## src/rtl/ann_load_seq_ctrl.sv

```systemverilog
// Load/sequence controller for the ANN kd-tree accelerator: streams FIFO words into
// node, leaf and query memories, then hands off to the search core and result sender.
module ann_load_seq_ctrl #(
    parameter int DATA_WIDTH = 11,
    parameter int NUM_LEAVES = 64,
    parameter int NUM_QUERYS = 512
) (
    input  logic                  io_clk,
    input  logic                  io_rst_n,
    input  logic                  load_kdtree,
    input  logic                  fsm_start,
    input  logic                  send_best_arr,
    input  logic [DATA_WIDTH-1:0] in_fifo_rdata,
    input  logic                  in_fifo_rempty_n,
    output logic                  in_fifo_deq,
    output logic [DATA_WIDTH-1:0] wdata,
    output logic                  node_wen,
    output logic [5:0]            node_addr,
    output logic                  node_sel,
    output logic                  leaf_wen,
    output logic [5:0]            leaf_addr,
    output logic [5:0]            leaf_word,
    output logic                  query_wen,
    output logic [8:0]            query_addr,
    output logic [2:0]            query_word,
    output logic                  core_start,
    output logic                  send_start,
    input  logic                  core_done,
    input  logic                  send_core_done,
    output logic                  load_done,
    output logic                  fsm_done,
    output logic                  send_done
);

    localparam int NUM_NODES   = NUM_LEAVES - 1;
    localparam int LEAF_WORDS  = 48;
    localparam int QUERY_WORDS = 5;

    typedef enum logic [2:0] {
        S_IDLE, S_LD_NODE, S_LD_LEAF, S_LD_QUERY, S_READY, S_RUN, S_SEND
    } state_t;

    state_t state, state_nxt;

    logic [5:0] node_cnt;
    logic       node_sel_cnt;
    logic [5:0] leaf_cnt;
    logic [5:0] leaf_word_cnt;
    logic [8:0] query_cnt;
    logic [2:0] query_word_cnt;

    logic loading;
    logic node_last, leaf_last, query_last;
    logic leaf_word_last, query_word_last;
    logic accept_load, accept_start, accept_send;

    assign loading     = (state == S_LD_NODE) || (state == S_LD_LEAF) || (state == S_LD_QUERY);
    assign in_fifo_deq = loading && in_fifo_rempty_n;

    assign leaf_word_last  = (leaf_word_cnt == 6'(LEAF_WORDS - 1));
    assign query_word_last = (query_word_cnt == 3'(QUERY_WORDS - 1));
    assign node_last       = (node_cnt == 6'(NUM_NODES - 1)) && node_sel_cnt;
    assign leaf_last       = (leaf_cnt == 6'(NUM_LEAVES - 1)) && leaf_word_last;
    assign query_last      = (query_cnt == 9'(NUM_QUERYS - 1)) && query_word_last;

    always_ff @(posedge io_clk or negedge io_rst_n) begin
        if (!io_rst_n) state <= S_IDLE;
        // NOTE: state registers use non-blocking assignment so every flop samples pre-edge values.
        else           state <= state_nxt;
    end

    always_comb begin
        // NOTE: every combinational output gets a default first, so no path can infer a latch.
        state_nxt    = state;
        accept_load  = 1'b0;
        accept_start = 1'b0;
        accept_send  = 1'b0;
        case (state)
            S_IDLE: begin
                if (load_kdtree) begin
                    accept_load = 1'b1;
                    state_nxt   = S_LD_NODE;
                end
            end
            S_LD_NODE:  if (in_fifo_deq && node_last)  state_nxt = S_LD_LEAF;
            S_LD_LEAF:  if (in_fifo_deq && leaf_last)  state_nxt = S_LD_QUERY;
            S_LD_QUERY: if (in_fifo_deq && query_last) state_nxt = S_READY;
            S_READY: begin
                // Host commands are prioritised; the losers of a collision are dropped.
                if (load_kdtree) begin
                    accept_load = 1'b1;
                    state_nxt   = S_LD_NODE;
                end else if (fsm_start) begin
                    accept_start = 1'b1;
                    state_nxt    = S_RUN;
                end else if (send_best_arr && fsm_done) begin
                    accept_send = 1'b1;
                    state_nxt   = S_SEND;
                end
            end
            S_RUN:   if (core_done)      state_nxt = S_READY;
            S_SEND:  if (send_core_done) state_nxt = S_READY;
            default: state_nxt = S_IDLE;
        endcase
    end

    always_ff @(posedge io_clk or negedge io_rst_n) begin
        if (!io_rst_n) begin
            wdata          <= '0;
            node_wen       <= 1'b0;
            node_addr      <= '0;
            node_sel       <= 1'b0;
            leaf_wen       <= 1'b0;
            leaf_addr      <= '0;
            leaf_word      <= '0;
            query_wen      <= 1'b0;
            query_addr     <= '0;
            query_word     <= '0;
            core_start     <= 1'b0;
            send_start     <= 1'b0;
            load_done      <= 1'b0;
            fsm_done       <= 1'b0;
            send_done      <= 1'b0;
            node_cnt       <= '0;
            node_sel_cnt   <= 1'b0;
            leaf_cnt       <= '0;
            leaf_word_cnt  <= '0;
            query_cnt      <= '0;
            query_word_cnt <= '0;
        end else begin
            node_wen   <= 1'b0;
            leaf_wen   <= 1'b0;
            query_wen  <= 1'b0;
            core_start <= accept_start;
            send_start <= accept_send;

            if (accept_load) begin
                node_cnt       <= '0;
                node_sel_cnt   <= 1'b0;
                leaf_cnt       <= '0;
                leaf_word_cnt  <= '0;
                query_cnt      <= '0;
                query_word_cnt <= '0;
                load_done      <= 1'b0;
                fsm_done       <= 1'b0;
                send_done      <= 1'b0;
            end
            if (accept_start)                      fsm_done  <= 1'b0;
            if (accept_send)                       send_done <= 1'b0;
            if (state == S_RUN && core_done)       fsm_done  <= 1'b1;
            if (state == S_SEND && send_core_done) send_done <= 1'b1;

            // One pop yields one strobe next cycle; counters wrap to 0 after their last word.
            if (in_fifo_deq) begin
                wdata <= in_fifo_rdata;
                case (state)
                    S_LD_NODE: begin
                        node_wen     <= 1'b1;
                        node_addr    <= node_cnt;
                        node_sel     <= node_sel_cnt;
                        node_sel_cnt <= ~node_sel_cnt;
                        if (node_sel_cnt) node_cnt <= node_last ? '0 : node_cnt + 6'd1;
                    end
                    S_LD_LEAF: begin
                        leaf_wen      <= 1'b1;
                        leaf_addr     <= leaf_cnt;
                        leaf_word     <= leaf_word_cnt;
                        leaf_word_cnt <= leaf_word_last ? '0 : leaf_word_cnt + 6'd1;
                        if (leaf_word_last) leaf_cnt <= leaf_last ? '0 : leaf_cnt + 6'd1;
                    end
                    S_LD_QUERY: begin
                        query_wen      <= 1'b1;
                        query_addr     <= query_cnt;
                        query_word     <= query_word_cnt;
                        query_word_cnt <= query_word_last ? '0 : query_word_cnt + 3'd1;
                        if (query_word_last) query_cnt <= query_last ? '0 : query_cnt + 9'd1;
                        if (query_last) load_done <= 1'b1;
                    end
                    default: ;
                endcase
            end
        end
    end

endmodule

```

## config.mk

```make
export PLATFORM = asap7
export DESIGN_NAME = ann_load_seq_ctrl
export DESIGN_NICKNAME = d
export VERILOG_FILES = /design/src/rtl/ann_load_seq_ctrl.sv
export SDC_FILE = /design/constraint.sdc
export NUM_CORES = 1
export LEC_CHECK = 0
export BUFFER_PORTS_ARGS = -buffer_cell BUFx4_ASAP7_75t_R
export CORE_MARGIN = 0.75
export CORE_UTILIZATION = 58
export CORNER = BC
export DETAILED_ROUTE_END_ITERATION = 8
export GPL_ROUTABILITY_DRIVEN = 0
export PLACE_DENSITY = 0.84
export SYNTH_ARGS = -nofsm -noshare
export SYNTH_HDL_FRONTEND = slang
export SYNTH_SLANG_ARGS = --single-unit
```

## constraint.sdc

```tcl
# times in ps, capacitances in fF
create_clock -name io_clk -period 300 [get_ports io_clk]
set_input_delay 60 -clock io_clk [delete_from_list [all_inputs] [get_ports io_clk]]
set_output_delay 60 -clock io_clk [all_outputs]
set_load 2 [all_outputs]
```

==> results.json, run 1 <==
{
  "status": "finished clean",
  "grt_max_degree": 85,
  "layout_common_cells": "INVx1 (87), DFFASRHQNx1 (84), TIEHIx1 (84), BUFx4 (69), OA21x2 (39)",
  "grt_usage": 0.0940,
  "fp.dieH_um": 11.7,
  "async_flop_share": 1.00,
  "ant_nets": 0,
  "fin_crit_ps": 248,
  "drv_cap": 0,
  "multiInputGateArea_um2": 23.0,
  "ctsHtreeMaxLevel": 3,
  "avgSynthCellArea_um2": 0.140,
  "yosysUniqueCellTypes": 32,
  "cts_sinks": 84,
  "wl_m4_um": 96,
  "tightestPinTransition_ps": 154,
  "max_freq_mhz": 4030,
  "setup_tns_ps": 0,
  "drv_slew": 0,
  "holdBufCountCts": 0,
  "route.m3.wl_um": 488,
  "p_leak_uw": 0.0358,
  "remaining_drc_errors": 0,
  "slowest_stage": "DFFASRHQNx1",
  "layout.nets": 599,
  "wl_per_cell_um": 1.51,
  "cts_buffers": 9,
  "drt-m2-wl_um": 365,
  "grt_overflow_total": 0,
  "final_common_cell": "INVx1",
  "first_pass_iters": 5,
  "pin_count": 70,
  "die_w_um": 11.7,
  "cts_tree": "done",
  "crit_family": "flip-flops",
  "period_share": 0.828,
  "crit_path_cell_trace": "BUFx3 -> NAND2x1 -> AND3x1 -> BUFx4",
  "netlist_area_um2": 60.4,
  "seqCellArea_um2": 31.8,
  "fin_ws_ps": 51.6,
  "cp.required_ps": 240,
  "drt-initial-drc-count": 129,
  "worst-path-buf-inv": 2,
  "maxSlewHeadroom": 0.519,
  "via_count": 4080,
  "num-fill-cells": 545,
  "ys.warnings.count": 1,
  "drt-vias-per-instance": 6.19,
  "clock-skew-final_ps": 3.76,
  "place_ws_ps": 44.6,
  "n_antenna_cell": 0,
  "critPathMaxStageDelay_ps": 46,
  "grt_pass1_vias": 3802,
  "ys.flop_type": "DFFASRHQNx1",
  "clk_pin_slew_worst_paths_ps": 28,
  "vdd_ir_drop_max_v": 0.00383,
  "synth-seq-cells": 84,
  "portBuffers": 69,
  "cts_root_buf": "BUFx2",
  "start_util": 0.596,
  "rsz0062_at_grt": "no",
  "drive_gt1_frac": 0.272,
  "path_class": "reg -> out",
  "clock_latency_ps": 48,
  "core_area_um2": 101,
  "cp.arrival_ps": 188,
  "cp-start-kind": "flop",
  "clockBufferDepth": 2,
  "yosysSeqAreaShare": 0.527,
  "hold_viol_final": 0,
  "post-cts-setup-buffer-count": 0,
  "cts.repair.resized": 0,
  "setup_viol": 0,
  "power-per-cell-area_mw_per_mm2": 9480,
  "grt_pass1_wl_mm": 1.70,
  "std_cell_rows": 37,
  "worst_setup_path_end_kind": "output port",
  "area_delta_synth_final_pct": 22.0,
  "syn_inst": 431,
  "fp.dieArea_um2": 137,
  "post-dp-hpwl_um": 736,
  "min_path_type": "in -> reg",
  "critical_path_peak_fanout": 13,
  "drt-total-wl_um": 995
}
cells in the mapped netlist, drive strengths merged, types with 2 or more instances:
cell,number,area share
NOR2,27,0.039
OA21,39,0.066
AND2,10,0.014
AO22,2,0.0043
AOI21,8,0.015
OR4,15,0.026
AO32,3,0.0058
AND3,18,0.026
OA211,5,0.0097
XOR2,2,0.0053
OAI21,11,0.021
DFFASRHQN,84,0.53
OR2,3,0.0048
BUF,22,0.027
AND4,3,0.0051
INV,88,0.064
AO21,32,0.047
NAND2,37,0.054
OR5,2,0.0039
AO221,2,0.0048
OR3,14,0.021
layer usage:
layer / GRT usage / part of all wire / vias to the layer above
M6: 0 / 0 / 0
M3: 0.179 / 0.49 / 240
M7: 0 / 0 / -
M4: 0.0238 / 0.096 / 49
M2: 0.225 / 0.37 / 2191
M1: - / - / 1600
M5: 0.0390 / 0.044 / 0
power breakdown:
group	switching [uW]	total, uW	internal (uW)
clock network	132	220	88.4
registers	21.2	352	331
logic	62.9	126	63.5
total	216	699	482
sequential cells by signal (all words and copies together), names as in the netlist, 3 cells and up:
name            cells
leaf_word_cnt       6
leaf_word           6
wdata              11
query_word          3
node_addr           6
node_cnt            6
leaf_cnt            6
leaf_addr           6
query_addr          9
state               3
query_word_cnt      3
query_cnt           9
kinds of logic (layout without fill, tap and decap cells):
group	Yosys count	in the layout	synth area share
simple gates	129	129	0.194
buf+inv	110	181	0.0915
compound gates	105	105	0.181
flops	84	84	0.527
xor+xnor	2	2	0.00531
other cells	1	84	0.000724
final timing paths:
path | startpoint | end | slack, ps | depth (start not counted)
min in group asynchronous | io_rst_n | node_cnt[0] | 34 | 1
worst max-delay path | state[1] | in_fifo_deq | 52 | 4
worst max register to register | query_cnt[0] | state[2] | 59 | 6
max in group asynchronous | io_rst_n | leaf_word[2] | 225 | 1
worst min register to register | leaf_word[3] | leaf_word[3] | 40 | 1
worst min-delay path | in_fifo_rdata[6] | wdata[6] | 29 | 2
through the flow:
step | std cells | cell area, um2 | power [uW] | utilization | hold slack, ps
floorplan | 514 | 64.0 | 434 | - | 38.1
global placement | 643 | 72.3 | 486 | 0.713 | 39.4
detailed placement | 643 | 72.3 | 488 | 0.713 | 39.7
CTS | 659 | 73.7 | 703 | 0.727 | 27.3
global route | 659 | 73.7 | 723 | 0.727 | 24.3
finish | 659 | 73.7 | 699 | 0.727 | 28.7
layout make-up:
cell class	count	area share
well taps	74	0.0293
clock buffers	15	0.0176
inverters	88	0.0528
flip-flops and latches	84	0.432
clock inverters	1	0.000989
multi-input cells	236	0.312
tie cells	84	0.0499
repair buffers	77	0.105
No activity file was read; power rests on OpenSTA's default activity.
==> run 2, diff against run 1 <==
Settings changed: CORE_UTILIZATION 58 to 52, PLACE_DENSITY 0.84 to 0.8.
Clock period 300 ps to 215 ps, I/O delays scaled along.
==> results.json, run 2 (synthesis gave the netlist of run 1 again) <==
{
  "status": "finished, violations left",
  "maxSlewHeadroom": 0.592,
  "cts_buffers": 9,
  "drv_cap": 0,
  "grt_pass1_wl_mm": 1.79,
  "cp.arrival_ps": 249,
  "critical_path_peak_fanout": 6,
  "worst_setup_path_end_kind": "flop",
  "first_pass_iters": 3,
  "drive_gt1_frac": 0.318,
  "cp-start-kind": "flop",
  "cts_tree": "done",
  "wl_per_cell_um": 1.52,
  "pin_count": 70,
  "seqCellArea_um2": 31.8,
  "ctsHtreeMaxLevel": 3,
  "route.m3.wl_um": 533,
  "pwr-share-seq": 0.467,
  "grt_pass1_vias": 4088,
  "place_ws_ps": -2.98,
  "clock_latency_ps": 47,
  "post-dp-hpwl_um": 788,
  "clk_pin_slew_worst_paths_ps": 19,
  "start_util": 0.534,
  "p_int_uw": 718,
  "p_leak_uw": 0.0408,
  "wl_m4_um": 98,
  "cp_common_cell": "BUFx6f",
  "crit_family": "compound AO/OA/AOI/OAI gates",
  "layout_common_cells": "INVx1 (85), DFFASRHQNx1 (84), TIEHIx1 (84), BUFx4 (77), OA21x2 (39)",
  "critPathMaxStageDelay_ps": 51,
  "vdd_ir_drop_max_v": 0.00774,
  "reg_top3": "wdata x11, query_addr x9, query_cnt x9",
  "area_delta_synth_final_pct": 28.3,
  "via_count": 4313,
  "drt-m2-wl_um": 388,
  "grt_usage": 0.0893,
  "power-per-cell-area_mw_per_mm2": 13400,
  "clock-skew-final_ps": 2.92,
  "ant_nets": 0,
  "hold_viol_final": 2,
  "slowest_stage": "DFFASRHQNx1",
  "fin_ws_ps": 1.53,
  "whs_ps": -1.33,
  "drt-vias-per-instance": 6.21,
  "period_share": 0.993,
  "cts_root_buf": "BUFx4",
  "grt_max_degree": 50,
  "min_path_type": "in -> async",
  "std_cell_rows": 39,
  "n_antenna_cell": 0,
  "fin_crit_ps": 213,
  "clockBufferDepth": 2,
  "failed_checks": "hold timing",
  "remaining_drc_errors": 0,
  "p_switching_uw": 320,
  "grt_overflow_total": 0,
  "drv_slew": 0,
  "largest_reg_flops": 11,
  "die_w_um": 12.3,
  "multiInputGateArea_um2": 23.3,
  "layout.nets": 631,
  "path_class": "reg -> reg",
  "fp.dieH_um": 12.3,
  "dpl.cell_count": 674,
  "tightestPinTransition_ps": 131,
  "regMostFlops": "wdata",
  "core_area_um2": 113,
  "p_sw_frac": 0.308,
  "num-fill-cells": 572,
  "power_frac_clock": 0.345,
  "utilization": 0.685,
  "cts_sinks": 84,
  "max_freq_mhz": 4680,
  "cp.required_ps": 251,
  "drt-initial-drc-count": 73,
  "pwr-share-comb": 0.188,
  "rsz0062_at_grt": "yes",
  "instances_no_fill": 695,
  "setup_viol": 0,
  "worst-path-buf-inv": 3,
  "portBuffers": 69,
  "final_common_cell": "INVx1",
  "fp.dieArea_um2": 151,
  "drt-total-wl_mm": 1.06,
  "crit_path_cell_trace": "BUFx6f -> BUFx6f -> BUFx6f -> NOR2x1 -> AO22x1 -> AO221x1 -> AOI211x1 -> OA211x2 -> AOI21x1"
}
run 2: cell types whose count changed in the layout (fill, tap and decap cells not counted), moves of 2 or more:
cell and delta:
BUFx8 -2, BUFx3 +26, BUFx6f +6, INVx1 -2, BUFx2 -10, INVx2 +2
BUFx4 +8
run 2: metrics by stage:
stage | hold WS [ps] | area (um2) | setup TNS, ps | power (uW)
finish | -1.33 | 77.5 | 0 | 1040
global route | 1.62 | 77.5 | -3.40 | 1070
CTS | 5.77 | 77.2 | 0 | 1040
detailed placement | 39.7 | 74.9 | -5.34 | 692
global placement | 39.4 | 74.9 | -2.28 | 689
floorplan | 26.1 | 64.0 | -7.89 | 606
run 2: worst register-to-register path, stage by stage (launching register included):
cell,delay (ps)
DFFASRHQNx1,51
BUFx6f,19
BUFx6f,14
BUFx6f,15
NOR2x1,7
AO22x1,15
AO221x1,21
AOI211x1,15
OA211x2,35
AOI21x1,10
run 2: area by class of cell:
| class | instances | area share |
|---|---|---|
| clock buffer | 13 | 0.0177 |
| clock inverter | 3 | 0.00320 |
| inverter | 88 | 0.0506 |
| multi-input combinational | 236 | 0.300 |
| sequential | 84 | 0.411 |
| tap | 78 | 0.0293 |
| tie | 84 | 0.0474 |
| timing repair buffer | 109 | 0.141 |
run 2: power groups by stage:
| stage | sequential [uW] | clock [uW] | combinational (uW) |
|---|---|---|---|
| after floorplan | 498 | 0 | 107 |
| after global placement | 496 | 0 | 193 |
| after detailed placement | 497 | 0 | 195 |
| after CTS | 485 | 361 | 196 |
| after global routing | 486 | 377 | 206 |
| final | 485 | 358 | 196 |
run 2: path summary, 6_finish.rpt:
kind                                   from  slack, ps      endpoint  depth (start not counted)
setup / recovery                   state[1]          2      state[1]                          9
hold / removal                     io_rst_n         -1  node_addr[1]                          1
setup reg to reg                   state[1]          2      state[1]                          9
hold reg to reg                leaf_word[2]         40  leaf_word[2]                          1
max in group asynchronous          io_rst_n        144  query_cnt[3]                          2
min in group io_clk        in_fifo_rdata[4]         12      wdata[4]                          2
run 2: what timing repair did:
item	CTS	global route
gates resized for setup	6	6
hold buffers	0	0
endpoints found under the hold margin	0	0
setup buffers	4	1
pin swaps	1	8
setup endpoints to repair	1	18
run 2: layer usage:
layer | part of all wire | global-route usage | vias to the layer above
M1 | - | - | 1664
M2 | 0.37 | 0.202 | 2362
M3 | 0.50 | 0.181 | 238
M4 | 0.093 | 0.0309 | 49
M5 | 0.035 | 0.0262 | 0
M6 | 0 | 0 | 0
M7 | 0 | 0 | -
==> run 3, diff against run 2 <==
Settings changed: CORE_UTILIZATION 52 to 58, PLACE_DENSITY 0.8 to 0.84, REMOVE_ABC_BUFFERS from default to 1.
Clock period 215 ps to 230 ps, I/O delays scaled along.
==> results.json, run 3 (synthesis gave the netlist of run 1 again) <==
{
  "cts_buffers": 9,
  "drt-initial-drc-count": 93,
  "hold_viol_final": 0,
  "rsz0062_at_grt": "no",
  "via_count": 4251,
  "route.m3.wl_um": 526,
  "reg_top3": "wdata x11, query_addr x9, query_cnt x9",
  "period_share": 0.966,
  "place_ws_ps": 4.53,
  "ctsHtreeMaxLevel": 3,
  "cts_sinks": 84,
  "post-dp-hpwl_um": 738,
  "grt_usage": 0.0944,
  "final_common_cell": "INVx1",
  "grt_overflow_total": 0,
  "start_util": 0.596,
  "drt-m2-wl_um": 350,
  "fin_ws_ps": 7.88,
  "pwr-share-comb": 0.175,
  "vdd_ir_drop_max_v": 0.00563,
  "p_switching_uw": 292,
  "drv_slew": 0,
  "power-per-cell-area_mw_per_mm2": 13400,
  "critical_path_peak_fanout": 12,
  "holdBufCountCts": 0,
  "p_sw_frac": 0.286,
  "regMostFlops": "wdata",
  "drt-vias-per-instance": 6.27,
  "setup_tns_ps": 0,
  "cts_root_buf": "BUFx2",
  "drv_cap": 0,
  "power_frac_clock": 0.381,
  "largest_reg_flops": 11,
  "worst_setup_path_end_kind": "output port",
  "std_cell_rows": 37,
  "p_int_uw": 727,
  "drt-total-wl_mm": 1.01,
  "die_w_um": 11.7,
  "remaining_drc_errors": 0,
  "min_path_type": "in -> async",
  "clock-skew-final_ps": 4.24,
  "status": "finished clean",
  "multiInputGateArea_um2": 23.1,
  "utilization": 0.751,
  "grt_pass1_wl_mm": 1.72,
  "wl_m4_um": 85,
  "max_freq_mhz": 4500,
  "p_leak_uw": 0.0390,
  "tightestPinTransition_ps": 184,
  "pwr-share-seq": 0.445,
  "n_antenna_cell": 0,
  "pin_count": 70,
  "fp.dieArea_um2": 137,
  "area_delta_synth_final_pct": 26.1,
  "seqCellArea_um2": 31.8,
  "core_area_um2": 101,
  "ant_nets": 0,
  "layout.nets": 618,
  "cp.arrival_ps": 176,
  "fp.dieH_um": 11.7,
  "grt_max_degree": 85,
  "clk_pin_slew_worst_paths_ps": 29,
  "maxSlewHeadroom": 0.426,
  "wl_per_cell_um": 1.49,
  "drive_gt1_frac": 0.296,
  "grt_pass1_vias": 4033,
  "layout_common_cells": "INVx1 (87), DFFASRHQNx1 (84), TIEHIx1 (84), BUFx4 (69), OA21x2 (39)",
  "clock_latency_ps": 47,
  "num-fill-cells": 499,
  "whs_ps": 13.3,
  "cp.required_ps": 184,
  "first_pass_iters": 3,
  "cp-start-kind": "flop",
  "fin_crit_ps": 222,
  "setup_viol": 0,
  "clockBufferDepth": 2,
  "cts_tree": "done",
  "path_class": "reg -> out",
  "portBuffers": 69
}
==> run 3: cell types whose count changed in the layout (fill, tap and decap cells not counted), moves of 2 or more <==
cell    before  now
BUFx3       34   24
BUFx4       77   69
BUFx2        3   10
BUFx12       1    5
BUFx6f       6    3
INVx1       85   87
INVx2        2    0
==> run 3: through the flow <==
step / total power (uW) / instance area, um2 / instances
4_1_cts: 1020 / 76.1 / 678
3_3_place_gp: 641 / 73.9 / 660
2_1_floorplan: 564 / 62.4 / 492
3_5_place_dp: 643 / 73.9 / 660
5_1_grt: 1050 / 76.2 / 678
6_report: 1020 / 76.2 / 678
==> run 3: area by class of cell <==
| type | count | area share |
|---|---|---|
| Sequential cell | 84 | 0.418 |
| Multi-Input combinational cell | 236 | 0.303 |
| Clock buffer | 15 | 0.0249 |
| Inverter | 88 | 0.0511 |
| Timing Repair Buffer | 96 | 0.126 |
| Tie cell | 84 | 0.0482 |
| Tap cell | 74 | 0.0283 |
| Clock inverter | 1 | 0.000957 |
==> run 3: timing repair <==
item / in CTS / in global routing
resized for setup: 1 / 4
setup buffers: 2 / 0
setup endpoints to repair: 1 / 1
==> run 3: path summary, 6_finish.rpt <==
path	slack, ps	cells past startpoint	end	startpoint
worst min-delay path	13	1	node_cnt[2]	io_rst_n
worst max register to register	12	6	leaf_cnt[5]	leaf_word_cnt[2]
worst max-delay path	8	4	in_fifo_deq	state[0]
max in group asynchronous	162	1	leaf_word_cnt[3]	io_rst_n
min in group io_clk	14	2	wdata[7]	in_fifo_rdata[7]
worst min register to register	40	1	leaf_word[3]	leaf_word[3]
==> run 3: critical path: stages (launching register included) <==
cell,delay [ps]
DFFASRHQNx1,50
BUFx6f,20
NAND2x2,13
AND3x1,22
BUFx4,20
==> run 3: power groups by stage <==
stage                     Sequential [uW]  Clock, uW  Combinational (uW)
after floorplan                       467          0                96.6
after global placement                464          0                 176
after detailed placement              465          0                 178
after CTS                             453        391                 179
after global routing                  455        407                 187
final                                 453        388                 178
==> run 3: per-layer routing <==
metal | vias up | part of all wire | GRT usage
M7 | - | 0 | 0
M6 | 0 | 0 | 0
M5 | 0 | 0.047 | 0.0400
M4 | 58 | 0.084 | 0.0194
M3 | 243 | 0.52 | 0.196
M2 | 2312 | 0.35 | 0.210
M1 | 1638 | - | -
